File: src/rtl/alu_muldiv_seq.sv
// ---------------------------------------------------------------------------
// alu_muldiv_seq
//   Clocked EX-stage ALU for the multi-cycle MIPS datapath. Single-cycle
//   operations (add/sub/logic/slt/mfhi/mflo) complete one cycle after Start.
//   mult/multu/div/divu run iteratively over WIDTH cycles: shift-add multiply
//   or restoring divide on operand magnitudes, with a fix-up cycle that
//   applies the signs and writes the HI/LO registers.
//
//   State table
//     state  | meaning
//     -------+--------------------------------------------------------------
//     IDLE   | waiting for Start; single-cycle ops execute from here
//     ITER   | one multiply/divide step per cycle, WIDTH cycles in total
//     FIX    | sign correction, HI/LO/Result write, Done raised
//     DONE   | Done cycle; Start is accepted exactly as in IDLE
//
// Ports
//   clk, rst_n      rising-edge clock, asynchronous active-low reset
//   Start           request, sampled only while Busy=0
//   ALUOp, Funct    00 add, 01 sub, 10 decode Funct, 11 reserved
//   A, B            operands (rs, rt)
//   Busy            mul/div in progress (ITER or FIX)
//   Done            one-cycle completion pulse
//   Result          registered result, with ZeroFlag and Overflow
//   DivByZero       with Done when div/divu had B==0
//   High, Low       HI/LO registers
//   WIDTH must be at least 4.
// ---------------------------------------------------------------------------
module alu_muldiv_seq #(
    parameter int WIDTH = 32
) (
    input  logic             clk,
    input  logic             rst_n,
    input  logic             Start,
    input  logic [1:0]       ALUOp,
    input  logic [5:0]       Funct,
    input  logic [WIDTH-1:0] A,
    input  logic [WIDTH-1:0] B,
    output logic             Busy,
    output logic             Done,
    output logic [WIDTH-1:0] Result,
    output logic             ZeroFlag,
    output logic             Overflow,
    output logic             DivByZero,
    output logic [WIDTH-1:0] High,
    output logic [WIDTH-1:0] Low
);

    localparam int CNT_W = $clog2(WIDTH + 1);
    localparam logic [CNT_W-1:0] CNT_LAST = CNT_W'(WIDTH - 1);

    typedef enum logic [1:0] {
        S_IDLE = 2'd0,
        S_ITER = 2'd1,
        S_FIX  = 2'd2,
        S_DONE = 2'd3
    } state_t;

    state_t             r_state;
    state_t             w_state_nxt;
    logic [CNT_W-1:0]   r_cnt;
    logic [2*WIDTH-1:0] r_acc;
    logic [WIDTH-1:0]   r_opb;
    logic               r_is_div;
    logic               r_neg_q;
    logic               r_neg_r;
    logic               r_done;
    logic               r_dbz;
    logic               r_ov;
    logic               r_zero;
    logic [WIDTH-1:0]   r_result;
    logic [WIDTH-1:0]   r_hi;
    logic [WIDTH-1:0]   r_lo;

    logic               w_busy;
    logic               w_accept;

    // ---------------------------------------------------------------
    // Operation decode and single-cycle datapath
    // ---------------------------------------------------------------
    logic [WIDTH-1:0] w_sum;
    logic [WIDTH-1:0] w_dif;
    logic             w_ov_add;
    logic             w_ov_sub;
    logic [WIDTH-1:0] w_sc_res;
    logic             w_sc_ov;
    logic             w_dbz;
    logic             w_md;
    logic             w_md_div;
    logic             w_md_signed;
    logic [WIDTH-1:0] w_mag_a;
    logic [WIDTH-1:0] w_mag_b;

    assign w_sum    = A + B;
    assign w_dif    = A - B;
    assign w_ov_add = (A[WIDTH-1] == B[WIDTH-1]) && (w_sum[WIDTH-1] != A[WIDTH-1]);
    assign w_ov_sub = (A[WIDTH-1] != B[WIDTH-1]) && (w_dif[WIDTH-1] != A[WIDTH-1]);

    always_comb begin
        w_sc_res    = '0;
        w_sc_ov     = 1'b0;
        w_dbz       = 1'b0;
        w_md        = 1'b0;
        w_md_div    = 1'b0;
        w_md_signed = 1'b0;
        case (ALUOp)
            2'b00: begin
                w_sc_res = w_sum;
                w_sc_ov  = w_ov_add;
            end
            2'b01: begin
                w_sc_res = w_dif;
                w_sc_ov  = w_ov_sub;
            end
            2'b10: begin
                case (Funct)
                    6'b100100: w_sc_res = A & B;
                    6'b100101: w_sc_res = A | B;
                    6'b100000: begin
                        w_sc_res = w_sum;
                        w_sc_ov  = w_ov_add;
                    end
                    6'b100010: begin
                        w_sc_res = w_dif;
                        w_sc_ov  = w_ov_sub;
                    end
                    6'b100001: w_sc_res = w_sum;
                    6'b100011: w_sc_res = w_dif;
                    6'b101010: w_sc_res = {{(WIDTH-1){1'b0}}, ($signed(A) < $signed(B))};
                    6'b101011: w_sc_res = {{(WIDTH-1){1'b0}}, (A < B)};
                    6'b010000: w_sc_res = r_hi;
                    6'b010010: w_sc_res = r_lo;
                    6'b011000: begin
                        w_md        = 1'b1;
                        w_md_signed = 1'b1;
                    end
                    6'b011001: w_md = 1'b1;
                    6'b011010: begin
                        if (B == '0) begin
                            w_dbz = 1'b1;
                        end else begin
                            w_md        = 1'b1;
                            w_md_div    = 1'b1;
                            w_md_signed = 1'b1;
                        end
                    end
                    6'b011011: begin
                        if (B == '0) begin
                            w_dbz = 1'b1;
                        end else begin
                            w_md     = 1'b1;
                            w_md_div = 1'b1;
                        end
                    end
                    default: w_sc_res = '0;
                endcase
            end
            default: w_sc_res = '0;
        endcase
    end

    // |MIN| reads back as 2^(WIDTH-1) when treated as unsigned, which is exact.
    assign w_mag_a = (w_md_signed && A[WIDTH-1]) ? -A : A;
    assign w_mag_b = (w_md_signed && B[WIDTH-1]) ? -B : B;

    // ---------------------------------------------------------------
    // Iteration step
    //   multiply: r_acc = {partial product, remaining multiplier bits},
    //             r_opb = multiplicand
    //   divide:   r_acc = {partial remainder, dividend/quotient bits},
    //             r_opb = divisor
    // ---------------------------------------------------------------
    logic [WIDTH:0]     w_mul_sum;
    logic [2*WIDTH-1:0] w_mul_nxt;
    logic [WIDTH:0]     w_div_rs;
    logic [WIDTH:0]     w_div_df;
    logic [2*WIDTH-1:0] w_div_nxt;

    assign w_mul_sum = {1'b0, r_acc[2*WIDTH-1:WIDTH]} + (r_acc[0] ? {1'b0, r_opb} : '0);
    assign w_mul_nxt = {w_mul_sum, r_acc[WIDTH-1:1]};

    // The shifted remainder is below 2*divisor, so bit WIDTH of the
    // difference is set exactly when the trial subtraction goes negative.
    assign w_div_rs  = r_acc[2*WIDTH-1:WIDTH-1];
    assign w_div_df  = w_div_rs - {1'b0, r_opb};
    assign w_div_nxt = w_div_df[WIDTH] ? {w_div_rs[WIDTH-1:0], r_acc[WIDTH-2:0], 1'b0}
                                       : {w_div_df[WIDTH-1:0], r_acc[WIDTH-2:0], 1'b1};

    // ---------------------------------------------------------------
    // Sign fix-up
    // ---------------------------------------------------------------
    logic [2*WIDTH-1:0] w_prod;
    logic [WIDTH-1:0]   w_quo;
    logic [WIDTH-1:0]   w_rem;
    logic [WIDTH-1:0]   w_fix_hi;
    logic [WIDTH-1:0]   w_fix_lo;

    assign w_prod   = r_neg_q ? -r_acc : r_acc;
    assign w_quo    = r_neg_q ? -r_acc[WIDTH-1:0] : r_acc[WIDTH-1:0];
    assign w_rem    = r_neg_r ? -r_acc[2*WIDTH-1:WIDTH] : r_acc[2*WIDTH-1:WIDTH];
    assign w_fix_hi = r_is_div ? w_rem : w_prod[2*WIDTH-1:WIDTH];
    assign w_fix_lo = r_is_div ? w_quo : w_prod[WIDTH-1:0];

    // ---------------------------------------------------------------
    // FSM: state register
    // ---------------------------------------------------------------
    always_ff @(posedge clk or negedge rst_n) begin
        if (!rst_n) begin
            r_state <= S_IDLE;
        end else begin
            r_state <= w_state_nxt;
        end
    end

    // FSM: next state
    always_comb begin
        w_state_nxt = r_state;
        case (r_state)
            S_IDLE, S_DONE: w_state_nxt = (Start && w_md) ? S_ITER : S_IDLE;
            S_ITER:         if (r_cnt == CNT_LAST) w_state_nxt = S_FIX;
            S_FIX:          w_state_nxt = S_DONE;
            default:        w_state_nxt = S_IDLE;
        endcase
    end

    // FSM: outputs
    always_comb begin
        w_busy = 1'b0;
        if (r_state == S_ITER || r_state == S_FIX) begin
            w_busy = 1'b1;
        end
    end

    assign w_accept = Start && !w_busy;

    // ---------------------------------------------------------------
    // Datapath registers
    // ---------------------------------------------------------------
    always_ff @(posedge clk or negedge rst_n) begin
        if (!rst_n) begin
            r_cnt    <= '0;
            r_acc    <= '0;
            r_opb    <= '0;
            r_is_div <= 1'b0;
            r_neg_q  <= 1'b0;
            r_neg_r  <= 1'b0;
            r_done   <= 1'b0;
            r_dbz    <= 1'b0;
            r_ov     <= 1'b0;
            r_zero   <= 1'b0;
            r_result <= '0;
            r_hi     <= '0;
            r_lo     <= '0;
        end else begin
            r_done <= 1'b0;
            r_dbz  <= 1'b0;
            case (r_state)
                S_IDLE, S_DONE: begin
                    if (w_accept) begin
                        if (w_md) begin
                            r_cnt    <= '0;
                            r_is_div <= w_md_div;
                            r_acc    <= {{WIDTH{1'b0}}, (w_md_div ? w_mag_a : w_mag_b)};
                            r_opb    <= w_md_div ? w_mag_b : w_mag_a;
                            r_neg_q  <= w_md_signed && (A[WIDTH-1] ^ B[WIDTH-1]);
                            r_neg_r  <= w_md_signed && A[WIDTH-1];
                        end else begin
                            r_result <= w_sc_res;
                            r_zero   <= (w_sc_res == '0);
                            r_ov     <= w_sc_ov;
                            r_dbz    <= w_dbz;
                            r_done   <= 1'b1;
                        end
                    end
                end
                S_ITER: begin
                    r_acc <= r_is_div ? w_div_nxt : w_mul_nxt;
                    r_cnt <= r_cnt + CNT_W'(1);
                end
                S_FIX: begin
                    r_hi     <= w_fix_hi;
                    r_lo     <= w_fix_lo;
                    r_result <= w_fix_lo;
                    r_zero   <= (w_fix_lo == '0);
                    r_ov     <= 1'b0;
                    r_done   <= 1'b1;
                end
                default: ;
            endcase
        end
    end

    assign Busy      = w_busy;
    assign Done      = r_done;
    assign Result    = r_result;
    assign ZeroFlag  = r_zero;
    assign Overflow  = r_ov;
    assign DivByZero = r_dbz;
    assign High      = r_hi;
    assign Low       = r_lo;

endmodule

File: config.mk
export PLATFORM = asap7
export DESIGN_NAME = alu_muldiv_seq
export DESIGN_NICKNAME = d
export VERILOG_FILES = /design/src/rtl/alu_muldiv_seq.sv
export SDC_FILE = /design/constraint.sdc
export NUM_CORES = 1
export LEC_CHECK = 0
export ABC_CLOCK_PERIOD_IN_PS = 1220
export BUFFER_PORTS_ARGS = -buffer_cell BUFx2_ASAP7_75t_R
export CORE_ASPECT_RATIO = 1.75
export CORE_MARGIN = 2
export CORE_UTILIZATION = 40
export CORNER = TC
export CTS_CLUSTER_SIZE = 30
export DETAILED_ROUTE_END_ITERATION = 10
export SYNTH_ARGS = -nofsm -noshare
export SYNTH_HDL_FRONTEND = slang
export SYNTH_SLANG_ARGS = --single-unit
File: constraint.sdc
# times in ps, capacitances in fF
create_clock -name clk -period 1220 [get_ports clk]
set_input_delay 122 -clock clk [delete_from_list [all_inputs] [get_ports clk]]
set_output_delay 122 -clock clk [all_outputs]
set_load 3 [all_outputs]
==> results of run 1 <==
final cells by class:
type	instances	area, µm²
tap	294	8.573
tie	207	9.054
sequential	207	78.47
fill	4970	519.9
clock buffer	16	4.447
multi-input combinational	2323	257.5
clock inverter	9	1.181
timing repair buffer	197	14.81
inverter	288	12.63
synthesized netlist by cell type (15+ instances only):
master	n	area share, %
DFFASRHQNx1	207	21
XNOR2x2	237	10
AOI22x1	15	0.60
AO221x1	52	2.1
OA211x2	78	2.5
AND2x2	287	6.8
AO32x1	66	2.1
OA22x2	15	0.60
AND5x1	16	0.51
AO222x2	20	0.95
AOI21x1	70	2.2
MAJx2	107	3.8
OR2x2	74	1.8
OR3x1	97	2.3
XOR2x2	54	2.4
OR5x1	15	0.48
INVx1	287	3.4
AND4x1	33	0.92
NAND2x1	113	2.7
NOR2x1	141	3.4
OA21x2	145	4.0
AOI211x1	17	0.81
AND3x1	106	2.5
AO21x1	359	8.6
OAI21x1	93	3.0
OR4x1	29	0.81
BUFx2	246	4.9
OAI22x1	15	0.60
registers in the layout (all words and copies together) (netlist names):
signal and cells:
Overflow 1, r_neg_r 1, r_is_div 1, ZeroFlag 1, DivByZero 1, r_state 2
r_acc 64, Low 32, r_opb 32, Result 32, r_cnt 6, r_neg_q 1
High 32, Done 1
metal layers:
metal	GRT usage, %	part of all wire, %	vias to the layer above
M4	2.038	8.6	247
M2	22.94	31	17780
M7	0.07904	0.074	-
M5	3.355	4.3	2
M6	0	0	2
M3	28.23	56	1995
M1	-	-	10860
per-stage QoR:
step                area, µm²  worst slack [ps]  hold slack (ps)
CTS                     386.7             462.1            44.86
global route            386.7             445.5            34.69
floorplan               376.1             531.8            54.76
detailed placement      381.1             364.8            56.71
global placement        381.1             371.6            56.67
finish                  386.7             438.9            30.10
logic make-up (layout without fill, tap and decap cells):
kind of cell,Yosys count,after routing,share of synthesized area (%)
AND/OR/NAND/NOR,924,924,22.77
adder cells (fa/ha/maj),112,112,4.103
flip-flops,207,207,21.37
AO/OA/AOI/OAI,996,996,30.56
buffers and inverters,539,510,8.463
other,1,207,0.01191
XOR/XNOR,291,291,12.71
path summary, 6_finish.rpt:
path	cells after the start	slack, ps	endpoint
setup / recovery	14	439	ZeroFlag
max in group asynchronous	2	958	Low[24]
setup reg to reg	13	500	r_acc[39]
hold reg to reg	1	57	Low[4]
hold / removal	1	30	Result[9]
min in group clk	1	57	Low[4]
power groups by stage:
stage               Clock (mW)  Sequential, mW  Combinational (mW)
detailed placement           0           0.336               0.921
finish                   0.168           0.335               0.929
global route             0.175           0.338               0.961
floorplan                    0           0.262               0.878
global placement             0           0.336               0.919
CTS                      0.168           0.333               0.923
==> flow_summary.yaml, run 1 <==
status:
  status: "completed"
layout:
  drive_gt1_share_pct: 39.24
  utilization_pct: 42.65
  diodes: 0
  mostFrequentLayoutCell: "AO21x1"
  nNetsFinal: 3319
  final_cell_mix: "AO21x1 (359), AND2x2 (287), INVx1 (286)"
  final_cells: 3541
  area_delta_synth_final_pct: 5.334
power_and_ir_drop:
  seq_power_share_pct: 23.4
  ir_drop_mv: 1.260
  p_clk_share_pct: 11.7
  p_switching_mw: 0.6347
  internal-power_mw: 0.7970
  p_per_area_nw_per_um2: 3703
  power_leakage_nw: 298.5
  p_comb_share_pct: 64.9
  power_mw: 1.432
  p_sw_share_pct: 44.32
cts:
  cts-root-buf: "BUFx8"
  clk_path_buf_depth: 3
  cts_tree: "built"
  cts.sinks: 207
  cts_resized: 0
  htreeDepth: 1
  tritoncts.num_buffers: 15
  cts_hold_buf: 0
  postCtsSetupRepairBufs: 0
  insertion_delay_ps: 90
  clkSlewWorstSetupHoldPaths_ps: 17
synthesis:
  syn-cell-area_um2: 367.1
  synth_top_flop_cell: "DFFASRHQNx1"
  async_reset_ff_share_pct: 100.0
  yosys_warnings: 1
  syn_inst: 3070
  synth-seq-cells: 207
  seq_area_frac_synth_pct: 21.37
  synth.distinct_cells: 45
  avgSynthCellArea_um2: 0.1196
placed_design:
  dpl.hpwl_mm: 9.710
  gp_congestion: 0.6656
  io_buffer_count: 175
  placedCellCount: 3516
global_routing:
  grt_max_degree: 104
  grt_pass1_wl_mm: 17.32
  grt_usage_pct: 11.85
  overflow: 0
  grt_pass1_vias: 26930
setup_path:
  cp-startpoint: "Funct[1]"
  worst_ep_required_time_ps: 1283
  worst-setup-path-type: "input port to register"
  path_cells: "BUFx2 -> INVx1 -> AND5x1 -> OR4x1 -> OA211x2 -> AO21x1 -> OR5x1 -> OR4x1 -> OR5x1 -> OR4x1 -> OR5x1 -> OR4x1 -> OR5x1 -> OAI22x1"
  critPathMaxFanout: 29
  worst_setup_path_end_kind: "register"
  cp_top_family: "simple AND/OR/NAND/NOR gates"
  cp_data_arrival_time_ps: 845
  path_buf_inv: 2
  slowest_stage: "AND5x1"
  rr_startpoint: "r_acc[34]"
  start_kind: "input port"
  cpPeakStageDelay_ps: 111
die:
  initial_core_util_pct: 40.49
  core_region_area_um2: 906.6
  die_h_um: 44.08
  ios: 176
  num_rows: 147
  die_area_um2: 1186
  die_w_um: 26.90
timing:
  rsz0062_at_grt: "false"
  hold_viol: 0
  fin_skew_ps: 9.565
  fmax_ghz: 1.280
  period_minus_slack_ps: 781.1
  max-slew-margin-rel_pct: 14.67
  worstMarginPinSlew_ps: 273.0
  final.setup.tns_ps: 0
  fin_crit_sh_pct: 64.02
  slew_viol_final: 0
  setup_viol_count_final: 0
drt:
  wl_per_cell_um: 3.449
  drc_errors: 0
  drtIter0Drc: 814
  vias_per_cell: 8.720
  antenna_left: 0
  drt_wl_total_mm: 12.21
  dr_wl_m3_mm: 6.798
  m4_wirelength_mm: 1.045
  dr_total_vias: 30880
  routedLengthm2_mm: 3.830
  first_pass_iters: 5
run:
  max_cap_viol_count: 0
worst_hold_path:
  hp-class: "input port to asynchronous set/reset pin"
Note: power is estimated with default switching activity, not from simulation.
==> run 2, diff against run 1 <==
--- a/config.mk
+++ b/config.mk
@@ -5,7 +5,7 @@
 export SDC_FILE = /design/constraint.sdc
 export NUM_CORES = 1
 export LEC_CHECK = 0
-export ABC_CLOCK_PERIOD_IN_PS = 1220
+export ABC_CLOCK_PERIOD_IN_PS = 810
 export BUFFER_PORTS_ARGS = -buffer_cell BUFx2_ASAP7_75t_R
 export CORE_ASPECT_RATIO = 1.75
 export CORE_MARGIN = 2
==> constraint.sdc (replaced) <==
# times in ps, capacitances in fF
create_clock -name clk -period 810 [get_ports clk]
set_input_delay 81 -clock clk [delete_from_list [all_inputs] [get_ports clk]]
set_output_delay 81 -clock clk [all_outputs]
set_load 3 [all_outputs]
==> run 2 against run 1 <==
Net effect: power is 51% higher; combinational power is 53% higher; global-route usage hardly changed; die area stayed put; clock-buffer cell count is 3 higher; utilization is 0.31 points higher; via count is 0.15% lower; highest routed layer unchanged.
==> flow_summary.yaml, run 2 (synthesis gave the netlist of run 1 again) <==
placed_design:
  gp_congestion: 0.6169
  dpl.hpwl_mm: 9.829
  placed_cell_area_um2: 383.7
  io_buffer_count: 175
layout:
  final_area_um2: 389.5
  area_delta_synth_final_pct: 6.092
  final_cell_mix: "AO21x1 (359), AND2x2 (287), INVx1 (286)"
  mostFrequentLayoutCell: "AO21x1"
  largest_reg_flops: 64
  drive_gt1_share_pct: 39.70
  diodes: 0
  nNetsFinal: 3344
  top_register: "r_acc"
setup_path:
  path_cells: "INVx1 -> AND2x2 -> FAx1 -> MAJx2 -> OA211x2 -> OA31x2 -> OA211x2 -> AO21x1 -> AO211x2 -> AO21x1 -> OA21x2 -> OR2x2 -> AND2x2 -> XNOR2x2 -> AO222x2"
  rr_startpoint: "r_opb[0]"
  start_kind: "register"
  rrSetupSlack_ps: 128
  worst_setup_path_end_kind: "register"
  path_buf_inv: 1
  worst_ep_required_time_ps: 888
  worst-setup-path-type: "register to register"
  cpPeakStageDelay_ps: 78
  rr_endpoint: "r_acc[36]"
  cp_data_arrival_time_ps: 760
  critPathMaxFanout: 28
  slowest_stage: "OR2x2"
  cp_top_family: "compound AO/OA/AOI/OAI gates"
  reg2reg_depth: 15
global_routing:
  grt_pass1_wl_mm: 17.17
  grt_max_degree: 89
  overflow: 0
  grt_usage_pct: 11.83
  grt_pass1_vias: 26740
die:
  core_region_area_um2: 906.6
  die_area_um2: 1186
  num_rows: 147
  die_w_um: 26.90
  ios: 176
  initial_core_util_pct: 40.49
  die_h_um: 44.08
cts:
  clkSlewWorstSetupHoldPaths_ps: 17
  cts.sinks: 207
  postCtsSetupRepairBufs: 0
  htreeDepth: 1
  cts_hold_buf: 0
  insertion_delay_ps: 87
  cts_tree: "built"
  cts_resized: 0
  clk_path_buf_depth: 3
  cts-root-buf: "BUFx8"
  tritoncts.num_buffers: 14
power_and_ir_drop:
  ir_drop_mv: 1.893
  power_leakage_nw: 303.6
  p_per_area_nw_per_um2: 5557
  power_mw: 2.164
drt:
  vias_per_cell: 8.646
  drt_wl_total_mm: 12.26
  first_pass_iters: 4
  m4_wirelength_mm: 1.031
  wl_per_cell_um: 3.439
  routedLengthm2_mm: 3.829
  drc_errors: 0
  antenna_left: 0
  dr_wl_m3_mm: 6.850
  drtIter0Drc: 784
  dr_total_vias: 30830
timing:
  final.setup.tns_ps: 0
  fin_skew_ps: 8.696
  rsz0062_at_grt: "false"
  setup_viol_count_final: 0
  max-slew-margin-rel_pct: 29.32
  fin_crit_sh_pct: 84.14
  whs_ps: 15.34
  slew_viol_final: 0
  fmax_ghz: 1.467
  worstMarginPinSlew_ps: 226.2
  hold_viol: 0
  period_minus_slack_ps: 681.5
worst_hold_path:
  hp-class: "input port to asynchronous set/reset pin"
run:
  max_cap_viol_count: 0
status:
  status: "completed"
==> run 2: cell types whose count changed in the layout (fill, tap and decap cells not counted) <==
cell / before / now
BUFx10: 0 / 3
BUFx6f: 2 / 7
INVx5: 3 / 1
INVx8: 1 / 0
CKINVDCx6p67: 1 / 0
BUFx8: 3 / 4
INVx4: 3 / 2
CKINVDCx5p33: 0 / 1
BUFx3: 21 / 40
BUFx2: 175 / 176
==> run 2: report_power, final <==
part / leakage [nW] / switching [mW] / internal, mW
combinational: 261 / 0.674 / 0.743
sequential: 34.5 / 0.149 / 0.339
clock: 8.40 / 0.125 / 0.134
==> run 2: worst max path at each step <==
stage          startpoint        end  slack, ps  cells after the start
3_5_place_dp         B[1]   ZeroFlag         81                     14
2_1_floorplan    r_acc[0]  r_acc[61]        135                     19
4_1_cts          r_opb[0]  r_acc[36]        133                     15
5_1_grt          r_opb[0]  r_acc[36]        117                     15
6_report         r_opb[0]  r_acc[36]        128                     15
3_3_place_gp         B[1]   ZeroFlag         85                     14
==> run 2: routing by layer <==
metal | vias to the layer above | share of wire [%] | GRT usage, %
M1 | 10910 | - | -
M2 | 17730 | 31 | 22.55
M3 | 1941 | 56 | 28.47
M4 | 240 | 8.4 | 1.954
M5 | 6 | 4.2 | 3.319
M6 | 6 | 0.0082 | 0.01544
M7 | - | 0.24 | 0.2371
==> run 2: cell type report <==
cell class | count | area [µm²]
Clock buffer | 19 | 5.030
Clock inverter | 5 | 0.7144
Fill cell | 4896 | 517.1
Inverter | 288 | 12.63
Multi-Input combinational cell | 2323 | 257.5
Sequential cell | 207 | 78.47
Tap cell | 294 | 8.573
Tie cell | 207 | 9.054
Timing Repair Buffer | 223 | 17.48
==> run 2: per-stage QoR <==
step / util, % / worst slack [ps] / cells
2_1_floorplan: - / 135.0 / 3276
3_3_place_gp: 42.32 / 84.81 / 3541
3_5_place_dp: 42.32 / 81.31 / 3541
4_1_cts: 42.95 / 133.0 / 3565
5_1_grt: 42.96 / 116.7 / 3566
6_report: 42.96 / 128.5 / 3566
==> run 3, diff against run 2 <==
--- a/config.mk
+++ b/config.mk
@@ -5,7 +5,7 @@
 export SDC_FILE = /design/constraint.sdc
 export NUM_CORES = 1
 export LEC_CHECK = 0
-export ABC_CLOCK_PERIOD_IN_PS = 810
+export ABC_CLOCK_PERIOD_IN_PS = 640
 export BUFFER_PORTS_ARGS = -buffer_cell BUFx2_ASAP7_75t_R
 export CORE_ASPECT_RATIO = 1.75
 export CORE_MARGIN = 2
==> constraint.sdc (replaced) <==
# times in ps, capacitances in fF
create_clock -name clk -period 640 [get_ports clk]
set_input_delay 64 -clock clk [delete_from_list [all_inputs] [get_ports clk]]
set_output_delay 64 -clock clk [all_outputs]
set_load 3 [all_outputs]
==> run 3 against run 2 <==
Net effect: worst hold slack got worse by 5.3 ps; sequential cell count did not move; largest power group unchanged; clock skew up 3.7 ps; critical endpoint is now High[27]; largest cell class unchanged; combinational power rose by 34%.
==> flow_summary.yaml, run 3 (synthesis gave the netlist of run 1 again) <==
die:
  core_region_area_um2: 906.6
  die_h_um: 44.08
  initial_core_util_pct: 40.49
  ios: 176
  die_area_um2: 1186
  die_w_um: 26.90
  num_rows: 147
power_and_ir_drop:
  ir_drop_mv: 2.443
  power_mw: 2.824
  seq_power_share_pct: 20.8
  internal-power_mw: 1.592
  power_leakage_nw: 325.3
  p_switching_mw: 1.232
  p_per_area_nw_per_um2: 6972
  p_clk_share_pct: 12.1
  p_comb_share_pct: 67.1
  p_sw_share_pct: 43.64
timing:
  hold_viol: 0
  fin_ws_ps: 16.17
  fmax_ghz: 1.603
  setup_viol_count_final: 0
  whs_ps: 10.04
  final.setup.tns_ps: 0
  fin_skew_ps: 12.43
  fin_crit_sh_pct: 97.47
  rsz0062_at_grt: "false"
  max-slew-margin-rel_pct: 26.33
  slew_viol_final: 0
  period_minus_slack_ps: 623.8
  worstMarginPinSlew_ps: 235.8
placed_design:
  dpl.hpwl_mm: 10.03
  placed_cell_area_um2: 398.8
  placedCellCount: 3706
  pre_cts_ws_ps: -10.41
  io_buffer_count: 175
  gp_congestion: 0.6462
setup_path:
  worst-setup-path-type: "register to register"
  worst_setup_path_end_kind: "register"
  cp_data_arrival_time_ps: 689
  worst_ep_required_time_ps: 705
  start_kind: "register"
  critPathMaxFanout: 7
cts:
  htreeDepth: 1
  cts_hold_buf: 3
  insertion_delay_ps: 92
  clk_path_buf_depth: 3
  cts-root-buf: "BUFx8"
  clkSlewWorstSetupHoldPaths_ps: 17
  postCtsSetupRepairBufs: 0
  cts_tree: "built"
  tritoncts.num_buffers: 15
  cts_resized: 0
  cts.sinks: 207
layout:
  utilization_pct: 44.68
  final_cells: 3735
  regArea_um2: 78.47
  area_delta_synth_final_pct: 10.35
  mostFrequentLayoutCell: "AO21x1"
  multiInputGateArea_um2: 257.5
  diodes: 0
  nNetsFinal: 3512
  fillers: 4975
  drive_gt1_share_pct: 42.66
  final_area_um2: 405.1
  largest_reg_flops: 64
  final_cell_mix: "AO21x1 (359), AND2x2 (287), INVx1 (286)"
  top_register: "r_acc"
status:
  status: "completed"
run:
  max_cap_viol_count: 0
global_routing:
  grt_usage_pct: 12.04
  overflow: 0
  grt_pass1_wl_mm: 17.53
  grt_pass1_vias: 27800
  grt_max_degree: 90
drt:
  drt_wl_total_mm: 12.45
  drtIter0Drc: 665
  first_pass_iters: 5
  dr_total_vias: 31870
  drc_errors: 0
  vias_per_cell: 8.532
  antenna_left: 0
  wl_per_cell_um: 3.333
worst_hold_path:
  hp-class: "input port to asynchronous set/reset pin"
## run 3: final timing paths
kind	slack, ps	from	depth (start not counted)	end
max in group asynchronous	446	rst_n	4	High[28]
min in group clk	23	A[31]	2	r_neg_r
hold reg to reg	56	Low[30]	1	Low[30]
hold / removal	10	rst_n	3	r_acc[2]
setup reg to reg	16	r_acc[0]	13	High[27]
setup / recovery	16	r_acc[0]	13	High[27]
## run 3: area by class of cell
class,count,share of cell area [%]
Clock buffer,17,1.173
Tap cell,294,2.116
Sequential cell,207,19.37
Multi-Input combinational cell,2323,63.57
Clock inverter,9,0.3275
Inverter,288,3.117
Timing Repair Buffer,390,8.087
Tie cell,207,2.235
## run 3: power by group through the flow
| stage | clock (mW) | sequential, mW | combinational, mW |
|---|---|---|---|
| floorplan | 0 | 0.500 | 1.67 |
| global placement | 0 | 0.593 | 1.87 |
| detailed placement | 0 | 0.592 | 1.88 |
| CTS | 0.343 | 0.586 | 1.88 |
| global route | 0.354 | 0.594 | 1.96 |
| finish | 0.341 | 0.588 | 1.90 |
## run 3: critical path, cell delays in order (launching register included)
cell         delay [ps]
DFFASRHQNx1          85
AND4x1               59
AND5x1               53
AND5x1               51
AND3x1               35
AND3x1               39
AND3x1               45
AND3x1               45
AND2x2               30
OA22x2               29
AND3x1               32
AO32x1               37
XNOR2x2              30
AO21x1               20
## run 3: per-layer routing
| layer | up-vias | GRT usage, % | part of all wire (%) | routed length [µm] |
|---|---|---|---|---|
| M1 | 11240 | - | - | - |
| M2 | 18160 | 23.10 | 31 | 3861 |
| M3 | 2173 | 28.81 | 55 | 6881 |
| M4 | 288 | 1.773 | 8.7 | 1084 |
| M5 | 0 | 3.845 | 5.0 | 622 |
| M6 | 0 | 0 | 0 | 0 |
| M7 | - | 0 | 0 | 0 |
